==> src/rtl/super_pkg.sv <==
// Shared types and widths for the data-memory slave.
//   MemW             : data bus width, 64 data bits plus one capability tag
//   dmem_resp_pipe_t : per-request bookkeeping carried down the response pipe
//   lane_wmask       : RAM write mask for a 32-bit lane write
package super_pkg;

    localparam int unsigned MemW   = 65;
    localparam int unsigned LaneW  = 32;
    localparam int unsigned WmaskW = 9;
    localparam int unsigned LineW  = 29;

    typedef struct packed {
        logic valid;
        logic err;
        logic is_cap;
        logic lane;
        logic sc;
        logic sc_fail;
    } dmem_resp_pipe_t;

    // Byte mask for a 32-bit lane write; the tag bit is always written so
    // any data write clears the line's capability tag.
    function automatic logic [WmaskW-1:0] lane_wmask(input logic lane, input logic [3:0] be);
        return {1'b1, lane ? {be, 4'b0000} : {4'b0000, be}};
    endfunction

endpackage

==> src/rtl/dmem_rsv_tracker.sv <==
// LR/SC reservation register with set/clear priority and SC check.
// Ports:
//   clk_i, rst_ni : clock, async active-low reset
//   accept        : LSU access accepted this cycle
//   err           : accepted access has a bus error
//   lr, sc        : access is LR / SC (mutually exclusive, SC wins upstream)
//   wr            : access is a non-SC write
//   line          : addr[31:3] of the access
//   ext_wr        : another master writes ext_line
//   ext_line      : ext_wr address[31:3]
//   sc_fail_c     : combinational; an SC with this line would fail
module dmem_rsv_tracker
    import super_pkg::*;
(
    input  logic             clk_i,
    input  logic             rst_ni,
    input  logic             accept,
    input  logic             err,
    input  logic             lr,
    input  logic             sc,
    input  logic             wr,
    input  logic [LineW-1:0] line,
    input  logic             ext_wr,
    input  logic [LineW-1:0] ext_line,
    output logic             sc_fail_c
);

    logic             rsv_valid_q;
    logic [LineW-1:0] rsv_line_q;
    logic             rsv_valid_d;
    logic [LineW-1:0] rsv_line_d;
    logic             set_rsv;
    logic             clr_rsv;

    // Reservation register
    always_ff @(posedge clk_i or negedge rst_ni) begin
        if (!rst_ni) begin
            rsv_valid_q <= 1'b0;
            rsv_line_q  <= '0;
        end else begin
            rsv_valid_q <= rsv_valid_d;
            rsv_line_q  <= rsv_line_d;
        end
    end

    // Set/clear decision; an LR in the same cycle as any clear wins
    always_comb begin
        sc_fail_c   = ~rsv_valid_q | (rsv_line_q != line) | err;
        set_rsv     = accept & lr & ~err;
        clr_rsv     = (accept & sc)
                    | (accept & wr & rsv_valid_q & (rsv_line_q == line))
                    | (ext_wr & rsv_valid_q & (rsv_line_q == ext_line));
        rsv_valid_d = rsv_valid_q;
        rsv_line_d  = rsv_line_q;
        if (set_rsv) begin
            rsv_valid_d = 1'b1;
            rsv_line_d  = line;
        end else if (clr_rsv) begin
            rsv_valid_d = 1'b0;
        end
    end

endmodule

==> src/rtl/dmem_responder.sv <==
// Data-memory slave: terminates the LSU req/gnt/rvalid interface and drives
// a single-port SRAM holding 64-bit lines plus a capability tag.
// Ports:
//   clk_i, rst_ni          : clock, async active-low reset
//   data_req_i .. wdata_i  : LSU request (write, byte enables, cap, LR/SC, addr, data)
//   data_gnt_o             : request accepted (combinational, follows ram_gnt_i)
//   data_rvalid_o/err_o    : response valid / bus error, RamLatency cycles after grant
//   data_sc_resp_o         : SC failed
//   data_rdata_o           : read data, formatted from ram_rdata_i
//   ram_gnt_i              : RAM port available this cycle
//   ram_req_o .. wdata_o   : RAM access, line address, write mask and data
//   ram_rdata_i            : RAM read data, RamLatency cycles after ram_req_o
//   ext_wr_i, ext_wr_addr_i: write by another master, for reservation snooping
module dmem_responder
    import super_pkg::*;
#(
    parameter logic [31:0] MemBase    = 32'h8000_0000,
    parameter logic [31:0] MemSize    = 32'h0004_0000,
    parameter int unsigned RamLatency = 1,
    parameter int unsigned RamAw      = 15
) (
    input  logic              clk_i,
    input  logic              rst_ni,
    input  logic              data_req_i,
    input  logic              data_we_i,
    input  logic [3:0]        data_be_i,
    input  logic              data_is_cap_i,
    input  logic [3:0]        data_amo_flag_i,
    input  logic [31:0]       data_addr_i,
    input  logic [MemW-1:0]   data_wdata_i,
    output logic              data_gnt_o,
    output logic              data_rvalid_o,
    output logic              data_err_o,
    output logic              data_sc_resp_o,
    output logic [MemW-1:0]   data_rdata_o,
    input  logic              ram_gnt_i,
    output logic              ram_req_o,
    output logic              ram_we_o,
    output logic [RamAw-1:0]  ram_addr_o,
    output logic [WmaskW-1:0] ram_wmask_o,
    output logic [MemW-1:0]   ram_wdata_o,
    input  logic [MemW-1:0]   ram_rdata_i,
    input  logic              ext_wr_i,
    input  logic [31:0]       ext_wr_addr_i
);

    logic [31:0]     offset;
    logic            in_range;
    logic            is_word;
    logic            acc_err;
    logic            accept;
    logic            is_sc;
    logic            is_lr;
    logic            is_write;
    logic            sc_fail_raw;
    logic            sc_fail;
    dmem_resp_pipe_t entry;
    dmem_resp_pipe_t pipe_q [RamLatency];
    dmem_resp_pipe_t head;
    logic [LaneW-1:0] lane_data;

    // Request decode and error check
    always_comb begin
        offset   = data_addr_i - MemBase;
        in_range = (data_addr_i >= MemBase) && (offset < MemSize);
        is_word  = (data_be_i == 4'hF);
        acc_err  = ~in_range
                 | (data_is_cap_i & (data_addr_i[2:0] != 3'b000))
                 | (~data_is_cap_i & is_word & (data_addr_i[1:0] != 2'b00));
        data_gnt_o = data_req_i & ram_gnt_i;
        accept     = data_req_i & data_gnt_o;
        // LR and SC together is treated as SC; bits 3:2 are reserved
        is_sc      = data_amo_flag_i[1];
        is_lr      = data_amo_flag_i[0] & ~data_amo_flag_i[1];
        is_write   = data_we_i | is_sc;
        sc_fail    = is_sc & sc_fail_raw;
    end

    dmem_rsv_tracker u_rsv (
        .clk_i    (clk_i),
        .rst_ni   (rst_ni),
        .accept   (accept),
        .err      (acc_err),
        .lr       (is_lr),
        .sc       (is_sc),
        .wr       (data_we_i & ~is_sc),
        .line     (data_addr_i[31:3]),
        .ext_wr   (ext_wr_i),
        .ext_line (ext_wr_addr_i[31:3]),
        .sc_fail_c(sc_fail_raw)
    );

    // RAM drive; address, mask and data are held at zero when idle
    always_comb begin
        ram_req_o   = accept & ~acc_err & ~sc_fail;
        ram_we_o    = ram_req_o & is_write;
        ram_addr_o  = '0;
        ram_wmask_o = '0;
        ram_wdata_o = '0;
        if (ram_req_o) begin
            ram_addr_o = offset[RamAw+2:3];
        end
        if (ram_we_o) begin
            if (data_is_cap_i) begin
                ram_wmask_o = 9'h1FF;
                ram_wdata_o = data_wdata_i;
            end else begin
                ram_wmask_o = lane_wmask(data_addr_i[2], data_be_i);
                ram_wdata_o = {1'b0, data_wdata_i[LaneW-1:0], data_wdata_i[LaneW-1:0]};
            end
        end
    end

    // Response shift register entry captured at accept
    always_comb begin
        entry         = '0;
        entry.valid   = accept;
        entry.err     = acc_err;
        entry.is_cap  = data_is_cap_i;
        entry.lane    = data_addr_i[2];
        entry.sc      = is_sc;
        entry.sc_fail = sc_fail;
    end

    // Fixed-latency response pipe, advanced every cycle
    always_ff @(posedge clk_i or negedge rst_ni) begin
        if (!rst_ni) begin
            for (int unsigned i = 0; i < RamLatency; i++) begin
                pipe_q[i] <= '0;
            end
        end else begin
            pipe_q[0] <= entry;
            for (int unsigned i = 1; i < RamLatency; i++) begin
                pipe_q[i] <= pipe_q[i-1];
            end
        end
    end

    // Response formatting; lane selection only, the LSU aligns and extends
    always_comb begin
        head           = pipe_q[RamLatency-1];
        lane_data      = head.lane ? ram_rdata_i[2*LaneW-1:LaneW] : ram_rdata_i[LaneW-1:0];
        data_rvalid_o  = head.valid;
        data_err_o     = head.valid & head.err;
        data_sc_resp_o = head.valid & head.sc & head.sc_fail & ~head.err;
        data_rdata_o   = '0;
        if (head.valid & ~head.err & ~head.sc_fail) begin
            if (head.is_cap) begin
                data_rdata_o = ram_rdata_i;
            end else begin
                data_rdata_o = {{(MemW-LaneW){1'b0}}, lane_data};
            end
        end
    end

    logic unused_bits;
    assign unused_bits = ^{data_amo_flag_i[3:2], ext_wr_addr_i[2:0], offset};

endmodule

==> config.mk <==
export PLATFORM = asap7
export DESIGN_NAME = dmem_responder
export DESIGN_NICKNAME = d
export VERILOG_FILES = /design/src/rtl/super_pkg.sv /design/src/rtl/dmem_rsv_tracker.sv /design/src/rtl/dmem_responder.sv
export SDC_FILE = /design/constraint.sdc
export NUM_CORES = 1
export LEC_CHECK = 0
export BUFFER_PORTS_ARGS = -buffer_cell BUFx2_ASAP7_75t_R
export CAP_MARGIN = 25
export CORE_MARGIN = 1
export CORE_UTILIZATION = 40
export CORNER = WC
export CTS_CLUSTER_SIZE = 10
export DETAILED_ROUTE_END_ITERATION = 16
export HOLD_SLACK_MARGIN = 3.0
export PLACE_DENSITY = 0.86
export SKIP_LAST_GASP = 1
export SYNTH_ARGS = -nofsm -noshare
export SYNTH_HDL_FRONTEND = slang
export SYNTH_HIERARCHICAL = 1
export SYNTH_MINIMUM_KEEP_SIZE = 0
export SYNTH_SLANG_ARGS = --single-unit
==> constraint.sdc <==
# times in ps, capacitances in fF
create_clock -name clk_i -period 887 [get_ports clk_i]
set_clock_uncertainty 10 [all_clocks]
set_input_delay 177.4 -clock clk_i [delete_from_list [all_inputs] [get_ports clk_i]]
set_output_delay 177.4 -clock clk_i [all_outputs]
set_load 3 [all_outputs]
==> flow_summary.yaml, run 1 <==
cts:
  cts_tree: "done"
  cts_inserted_buffers: 5
  postCtsHoldBufs: 0
  worstSkewPairLatency_ps: 80
  ctsLongestPathBuffers: 2
  htree_levels: 2
  clk_root_buffer_cell: "BUFx4"
  cts_sinks: 36
  path_clk_slew_ps: 33
power_and_ir_drop:
  p_int_uw: 70.53
  switching_share_pct: 29.42
  power.density_nw_per_um2: 1077
  switching_power_uw: 29.95
  power.share.combinational_pct: 38.1
  leakage_uw: 1.316
  clock_power_share_pct: 30.4
  ir_drop_uv: 657.0
  seq_power_share_pct: 31.5
detailed_routing:
  drcViolationCount: 0
  drt_pass1_iterations: 4
  drtIter0Drc: 219
  ant_nets: 0
  wl_m3_um: 938
  drt-total-wl_mm: 2.208
  vias: 7182
  wl_m2_um: 612
  viasPerCell: 6.932
  wl_m4_um: 468
  routedWlPerCell_um: 2.131
critical_path:
  cp-start-kind: "input port"
  worst-r2r-cell-count: 7
  path_class: "in -> out"
  r2r_start: "u_rsv/rsv_line_q[24]"
  worstSetupEndpointType: "output port"
  cp.arrival_ps: 682
  critPathMaxFanout: 14
  crit_start: "data_addr_i[19]"
  cp.required_ps: 700
floorplan:
  die_x_um: 14.68
  rows: 46
  pin_count: 369
  core-area_um2: 156.9
  die_height_um: 14.68
  start_util_pct: 41.01
  dieArea_um2: 215.6
synthesis:
  synthSimpleGateAreaFrac_pct: 43.23
  synth_seq_cells: 36
  synthCells: 569
  synthAdderAreaFrac_pct: 0
  syn_area_per_cell_um2: 0.1131
  synth_comb_area_leader: "simple AND/OR/NAND/NOR gates"
  yosysSeqAreaShare_pct: 21.21
  syn_area_um2: 64.36
  synth_xor_area_share_pct: 10.31
  synthDistinctLibCells: 24
  synth_compound_area_share_pct: 17.35
  yosysWarnings: 33
layout:
  area_delta_synth_final_pct: 46.85
  area.sequential_um2: 13.65
  fill_cells: 853
  fin_nets: 1152
  multi_input_area_um2: 45.82
  drive_above_1_share_pct: 54.66
  n_antenna_cell: 0
timing:
  final.setup.worst_slack_ps: 17.59
  slew_headroom_pct: 6.836
  rsz0062_at_grt: "false"
  final.setup.tns_ps: 0
  slew_violations: 0
  setup_viol: 0
  period_needed_ps: 869.4
  fmaxAchievable_ghz: 1.150
  worst_pin_slew_ps: 298.1
  timing_hold_violations_final: 0
  fin_crit_sh_pct: 98.02
placement:
  portBuffers: 363
  post-place-ws_ps: 15.45
  routabilityCongestion: 0.6118
  hpwl_mm: 1.812
global_routing:
  grt-ovfl-total: 0
  grt_max_degree: 91
  grt_pass1_vias: 6731
  grt_util_all_layers_pct: 11.62
  grt_pass1_wl_mm: 3.266
flow_run:
  drv_cap: 0
min_path:
  min_from: "data_amo_flag_i[1]"
  hold_depth: 1
  hold_path_class: "in -> reg"
status:
  status: "completed"
## state kept, by name (all words and copies together), names as in the netlist
name               flops
data_rvalid_o          1
head                   5
u_rsv/rsv_line_q      29
u_rsv/rsv_valid_q      1
## logic make-up after synthesis
family,Yosys count
compound gates,120
xor+xnor,41
flops,36
buf+inv,72
simple gates,298
other cells,2
## power groups by stage
stage               clock, uW  combinational [uW]  sequential (uW)
floorplan                   0                20.7             32.9
global placement            0                38.3             32.9
detailed placement          0                38.6             32.9
finish                   31.0                38.8             32.0
CTS                      30.8                38.6             32.0
global route             31.8                40.5             32.0
## final timing paths
check,slack [ps],end
worst max-delay path,18,ram_wdata_o[5]
worst min-delay path,97,head[1]
worst max register to register,411,head[0]
worst min register to register,121,u_rsv/rsv_valid_q
max in group asynchronous,680,u_rsv/rsv_line_q[0]
min in group asynchronous,133,u_rsv/rsv_line_q[12]
## final cells by class
cell class | instances | area share, %
Multi-Input combinational cell | 459 | 48.49
Timing Repair Buffer | 392 | 30.79
Sequential cell | 36 | 14.44
Tap cell | 92 | 2.839
Tie cell | 36 | 1.666
Clock buffer | 8 | 1.157
Inverter | 13 | 0.6171
## cell usage after synthesis (all sizes together)
library cell	count	area [um2]
AO21	108	9.448
AND3	84	7.348
AND4	74	7.552
AND2	73	6.386
BUF	59	4.432
XNOR2	41	6.634
NOR2	38	3.324
DFFASRHQN	36	13.65
OR4	16	1.633
INV	13	0.5686
OR5	8	0.9331
OAI22	4	0.5832
NAND2	3	0.2624
AO22	2	0.2624
AOI21	2	0.2333
TIEHI	2	0.08748
AO221	1	0.1458
AO31	1	0.2333
NOR3	1	0.2916
OA22	1	0.1458
OAI21	1	0.1166
OR2	1	0.08748
## critical path, stage by stage
cell and delay [ps]:
BUFx2 31, OR4x1 60, OR5x1 86, NOR3x2 27
INVx1 19, OR5x1 63, NAND2x1 29, AND2x6 52
BUFx2 46, AND4x1 48, BUFx2 39
## per-stage QoR
step	hold WS, ps	power, uW	instance area, um2	util, %	std cells
final	97.05	101.8	94.51	60.22	1036
after global routing	95.09	104.4	94.51	60.22	1036
after CTS	97.33	101.5	93.90	59.83	1028
after detailed placement	120.3	71.51	92.80	59.13	1020
after global placement	117.4	71.27	92.80	59.13	1020
after floorplan	102.4	53.63	66.18	-	603
## what timing repair did
action	CTS	global route
setup buffers	0	8
resized for setup	0	1
setup endpoints to repair	0	43
## placed cells by master (no fill, tap or decap), types with 12 or more instances in the layout
master / synthesis / routed
NOR2x1: 38 / 38
TIEHIx1: 2 / 36
AND3x1: 84 / 83
AND2x2: 73 / 72
AND4x1: 74 / 74
XNOR2x2: 37 / 37
BUFx2: 50 / 382
AO21x1: 108 / 108
INVx1: 13 / 12
OR4x1: 16 / 16
DFFASRHQNx1: 36 / 36
## per-layer routing
metal	up-vias	track usage, %	part of all wire (%)
M7	-	0	0
M6	0	0	0
M5	2	5.237	8.5
M4	183	7.463	21
M3	710	21.80	42
M2	3532	22.78	28
M1	2755	-	-
No activity file was read; power rests on OpenSTA's default activity.
==> inputs of run 2 (changes only) <==
CORE_UTILIZATION = 44   (was 40)
PLACE_DENSITY = 0.89   (was 0.86)
clock period = 840 ps   (was 887 ps; I/O delays follow)
==> run 2 against run 1 <==
Effect of this change: final cell count grew 1.4%; register-to-register slack worse by 50 ps; largest power group unchanged; combinational power is 7.2% higher; core utilization rose by 7.2 points; global-route usage is 1.4 points higher; clock-buffer cell count down 1.
==> flow_summary.yaml, run 2 (synthesis results as in run 1) <==
status:
  status: "completed"
cts:
  postCtsHoldBufs: 0
  cts_tree: "done"
  clk_root_buffer_cell: "BUFx4"
  cts_sinks: 36
  path_clk_slew_ps: 31
  htree_levels: 2
  worstSkewPairLatency_ps: 80
  ctsLongestPathBuffers: 2
  cts_inserted_buffers: 5
floorplan:
  die_height_um: 14.09
  dieArea_um2: 198.6
  rows: 44
  die_x_um: 14.09
  core-area_um2: 143.1
  pin_count: 369
  start_util_pct: 44.99
power_and_ir_drop:
  ir_drop_uv: 543.0
  power.density_nw_per_um2: 1068
  clock_power_share_pct: 26.6
  seq_power_share_pct: 33.0
  switching_power_uw: 31.16
  switching_share_pct: 30.25
  power.share.combinational_pct: 40.4
  p_total_uw: 103.0
  leakage_uw: 1.402
  p_int_uw: 70.43
layout:
  final_cells: 1050
  area_delta_synth_final_pct: 49.89
  final_common_cell: "BUFx2"
  fin_nets: 1171
  largest_reg_flops: 29
  drive_above_1_share_pct: 55.51
  regMostFlops: "u_rsv/rsv_line_q"
  final_cell_mix: "365 x BUFx2, 108 x AO21x1, 83 x AND3x1, 74 x AND4x1, 72 x AND2x2"
  n_antenna_cell: 0
critical_path:
  cp_slowest_cell: "OR5x1"
  cp.arrival_ps: 661
  cp-start-kind: "input port"
  cp.required_ps: 662
  worstSetupEndpointType: "output port"
  max_stage_delay_ps: 71
  path_class: "in -> out"
  critical-path-top-delay-family: "simple AND/OR/NAND/NOR gates"
  critical_path_buf_inv_count: 3
  cp_cell_sequence: "BUFx2 > XNOR2x2 > OR4x1 > OR4x1 > OR5x1 > NAND2x1 > AND2x6 > BUFx12f > AND4x1 > BUFx2"
  critPathMaxFanout: 27
detailed_routing:
  drcViolationCount: 0
  ant_nets: 0
  drt-total-wl_mm: 2.272
  drt_pass1_iterations: 4
  drtIter0Drc: 369
  vias: 7334
  viasPerCell: 6.985
  routedWlPerCell_um: 2.164
timing:
  timing_hold_violations_final: 0
  final.setup.tns_ps: 0
  rsz0062_at_grt: "true"
  fin_crit_sh_pct: 99.89
  slew_violations: 0
  worst_pin_slew_ps: 265.1
  period_needed_ps: 839.0
  fmaxAchievable_ghz: 1.192
  slew_headroom_pct: 17.15
  setup_viol: 0
global_routing:
  use_m3_pct: 24.29
  grt_pass1_wl_mm: 3.341
  grt_util_all_layers_pct: 12.99
  top_usage_layer: "M2"
  grt_max_degree: 91
  grt_pass1_vias: 6817
  use_m4_pct: 7.446
  grt-ovfl-total: 0
  grtUsagem2_pct: 26.14
placement:
  dp_cells: 1021
  hpwl_mm: 1.825
  portBuffers: 363
  routabilityCongestion: 0.6202
min_path:
  hold_path_class: "in -> reg"
flow_run:
  drv_cap: 0
[run 2: area by class of cell]
class                      count  area, um2
fill                         807      46.60
multi-input combinational    459      45.82
timing repair buffer         411      31.39
sequential                    36      13.65
tap                           88      2.566
tie                           36      1.575
clock buffer                   7     0.8602
inverter                      13     0.5978
[run 2: worst paths after layout]
| check | from | endpoint | depth (start not counted) | slack [ps] |
|---|---|---|---|---|
| worst max-delay path | data_addr_i[27] | ram_wdata_o[3] | 10 | 1 |
| worst min-delay path | data_amo_flag_i[1] | head[1] | 1 | 88 |
| worst max register to register | u_rsv/rsv_line_q[25] | head[0] | 8 | 360 |
| worst min register to register | u_rsv/rsv_valid_q | u_rsv/rsv_valid_q | 2 | 115 |
| max in group asynchronous | rst_ni | head[3] | 1 | 643 |
| min in group asynchronous | rst_ni | u_rsv/rsv_line_q[11] | 1 | 126 |
[run 2: timing repair]
item                                    CTS  global route
pin swaps                                 1             0
setup buffers                            14             8
gates resized for setup                   1            40
endpoints found under the setup margin   87            78
[run 2: layer usage]
| layer | vias to the layer above | routed length (um) |
|---|---|---|
| M7 | - | 0 |
| M6 | 0 | 0 |
| M5 | 0 | 205 |
| M4 | 216 | 461 |
| M3 | 759 | 972 |
| M2 | 3564 | 633 |
| M1 | 2795 | - |
[run 2: power by group through the flow]
stage,logic (uW),clock network [uW],registers [uW]
after CTS,40.8,27.5,33.9
final,41.6,27.4,33.9
after global placement,40.3,0,34.9
after detailed placement,40.5,0,34.9
after floorplan,22.0,0,34.8
after global routing,43.4,28.4,34.0
[run 2: worst reg2reg max path, stage delays in order, from the launching register on]
cell	delay (ps)
DFFASRHQNx1	110
XNOR2x2	65
OR4x1	57
OR4x1	63
OR5x1	72
NAND2x1	30
BUFx2	32
BUFx2	27
INVx1	11
[run 2: per-stage QoR]
stage | setup slack, ps | area (um2) | utilization, % | hold WS (ps)
2_1_floorplan | -2.497 | 66.44 | - | 102.4
3_3_place_gp | 1.946 | 92.98 | 64.99 | 117.0
4_1_cts | 1.654 | 94.97 | 66.39 | 87.94
5_1_grt | -8.203 | 96.46 | 67.43 | 87.01
6_report | 0.9645 | 96.46 | 67.43 | 88.46
3_5_place_dp | -1.144 | 92.98 | 64.99 | 118.2
==> inputs of run 3 (changes only) <==
ABC_AREA = 1   (was not set)
CORE_UTILIZATION = 45   (was 44)
PLACE_DENSITY = 0.84   (was 0.89)
==> run 3 against run 2 <==
Effect of this change: via count rose by 2.3%; die area is 30% higher; clock-buffer cell count up 1; worst setup slack better by 14 ps; wire length increased by 11%; area after synthesis increased by 38%; first-iteration DRC count is 83% lower; combinational power increased by 23%; synthesized cell count increased by 22%; final cell count up 9.4%.
==> flow_summary.yaml, run 3 <==
status:
  status: "completed"
min_path:
  hold_path_class: "in -> reg"
  min_from: "data_amo_flag_i[1]"
  hold_depth: 1
layout:
  largest_reg_flops: 29
  regMostFlops: "u_rsv/rsv_line_q"
  multi_input_area_um2: 64.43
  n_antenna_cell: 0
  drive_above_1_share_pct: 61.41
  area.sequential_um2: 13.65
  fin_nets: 1255
  area_delta_synth_final_pct: 30.70
  final_common_cell: "BUFx2"
  final_cell_mix: "379 x BUFx2, 97 x NAND2x1, 66 x OA21x2, 64 x INVx1, 60 x NOR3x2"
  final_area_um2: 116.5
  fill_cells: 1043
timing:
  setup_viol: 0
  worst_hold_slack_ps: 84.32
  worst_pin_slew_ps: 255.6
  slew_headroom_pct: 20.11
  period_needed_ps: 825.3
  rsz0062_at_grt: "true"
  timing_hold_violations_final: 0
  fin_crit_sh_pct: 98.25
  fmaxAchievable_ghz: 1.212
  final.setup.tns_ps: 0
  slew_violations: 0
synthesis:
  synth_common_cells: "97 x NAND2x1, 69 x BUFx2, 66 x OA21x2"
  synthCells: 694
  synth.most_common_cell: "NAND2x1"
  synth_area_leaders: "NOR3x2 20%, DFFASRHQNx1 15%, NAND2x1 9.5%, OA21x2 7.6%, BUFx2 5.6%"
  yosysSeqAreaShare_pct: 15.31
  async_flop_share_pct: 100.0
  synthDistinctLibCells: 31
  synth_seq_cells: 36
  synth_ff_type: "DFFASRHQNx1"
  yosysWarnings: 33
  yosysTopAreaCell: "NOR3x2"
  syn_area_um2: 89.13
  syn_area_per_cell_um2: 0.1284
  synth.top_cell.area_share_pct: 19.63
floorplan:
  rows: 51
  pin_count: 369
  die_height_um: 16.07
  core-area_um2: 193.3
  dieArea_um2: 258.3
  start_util_pct: 46.10
  die_x_um: 16.07
detailed_routing:
  vias: 7502
  wl_m2_um: 802
  top_layer_used: "M5"
  drcViolationCount: 0
  ant_nets: 0
  drt_pass1_iterations: 4
  viasPerCell: 6.529
  wl_m4_um: 336
  routedWlPerCell_um: 2.198
  drt-total-wl_mm: 2.525
  wl_m3_mm: 1.204
  drtIter0Drc: 62
flow_run:
  drv_cap: 0
critical_path:
  cp-start-kind: "input port"
  critPathMaxFanout: 12
  cp.arrival_ps: 647
  r2r_start: "u_rsv/rsv_line_q[17]"
  worstSetupEndpointType: "output port"
  cp.required_ps: 662
  crit_start: "data_addr_i[22]"
  worst-r2r-cell-count: 7
  path_class: "in -> out"
cts:
  worstSkewPairLatency_ps: 81
  cts_tree: "done"
  clk_root_buffer_cell: "BUFx4"
  path_clk_slew_ps: 33
  ctsLongestPathBuffers: 2
  htree_levels: 2
  cts_inserted_buffers: 5
  cts_sinks: 36
power_and_ir_drop:
  power.share.combinational_pct: 46.3
  seq_power_share_pct: 29.4
  p_total_uw: 110.5
  switching_share_pct: 37.47
  leakage_uw: 1.565
  clock_power_share_pct: 24.4
  switching_power_uw: 41.41
  power.density_nw_per_um2: 948.8
  p_int_uw: 67.55
  ir_drop_uv: 446.2
global_routing:
  grt_pass1_wl_mm: 3.807
  grt_util_all_layers_pct: 11.49
  grt-ovfl-total: 0
  grt_pass1_vias: 7221
  grt_max_degree: 68
placement:
  place_area_um2: 114.6
  hpwl_mm: 2.163
  portBuffers: 363
  routabilityCongestion: 0.6046
run 3: kinds of logic after synthesis:
kind of cell / Yosys count / share of synthesized area (%)
other cells: 2 / 0.09815
xor+xnor: 47 / 8.523
flops: 36 / 15.31
buf+inv: 151 / 12.30
simple gates: 310 / 46.52
compound gates: 148 / 17.24
run 3: repair_timing:
action,CTS,global route
gates resized for setup,2,16
setup buffers,0,6
cloned,0,0
hold buffers,0,0
endpoints found under the setup margin,37,90
pin swaps,0,1
run 3: cell type report:
| class | instances | share of cell area, % |
|---|---|---|
| flip-flops and latches | 36 | 11.71 |
| repair buffers | 395 | 25.79 |
| clock buffers | 8 | 0.7134 |
| tie cells | 36 | 1.352 |
| inverters | 67 | 2.566 |
| multi-input cells | 505 | 55.31 |
| well taps | 102 | 2.553 |
run 3: final timing paths:
kind | endpoint | slack, ps
setup / recovery | ram_wdata_o[3] | 15
hold / removal | head[1] | 84
setup reg to reg | head[0] | 466
hold reg to reg | u_rsv/rsv_line_q[15] | 105
max in group asynchronous | u_rsv/rsv_valid_q | 640
min in group asynchronous | u_rsv/rsv_line_q[10] | 122
run 3: layer usage:
layer,up-vias,global-route usage [%]
M7,-,0
M6,0,0
M5,0,4.830
M4,192,4.925
M3,561,23.04
M2,3902,23.44
M1,2847,-
run 3: critical path, stage by stage:
cell and delay [ps]:
BUFx2 26, INVx1 16, NAND2x1 22, NOR2x1 19, NAND2x1 29, NOR2x2 24, NAND2x1 26, NOR2x1 23
NAND3x1 35, INVx1 18, OA21x2 44, NAND3x2 22, BUFx6f 40, BUFx10 52, NOR3x1 24, BUFx2 47
run 3: power by group through the flow:
stage,logic [uW],clock network [uW],registers (uW)
6_report,51.1,26.9,32.5
5_1_grt,53.3,28.0,32.5
4_1_cts,51.0,26.8,32.5
3_5_place_dp,50.9,0,33.4
3_3_place_gp,50.4,0,33.4
2_1_floorplan,31.7,0,33.3
run 3: through the flow:
step | std cells | util, % | setup WS, ps
6_report | 1149 | 60.26 | 14.68
5_1_grt | 1149 | 60.26 | -7.347
4_1_cts | 1143 | 59.73 | -7.521
3_5_place_dp | 1135 | 59.27 | -7.101
3_3_place_gp | 1135 | 59.27 | -2.599
2_1_floorplan | 728 | - | 41.36
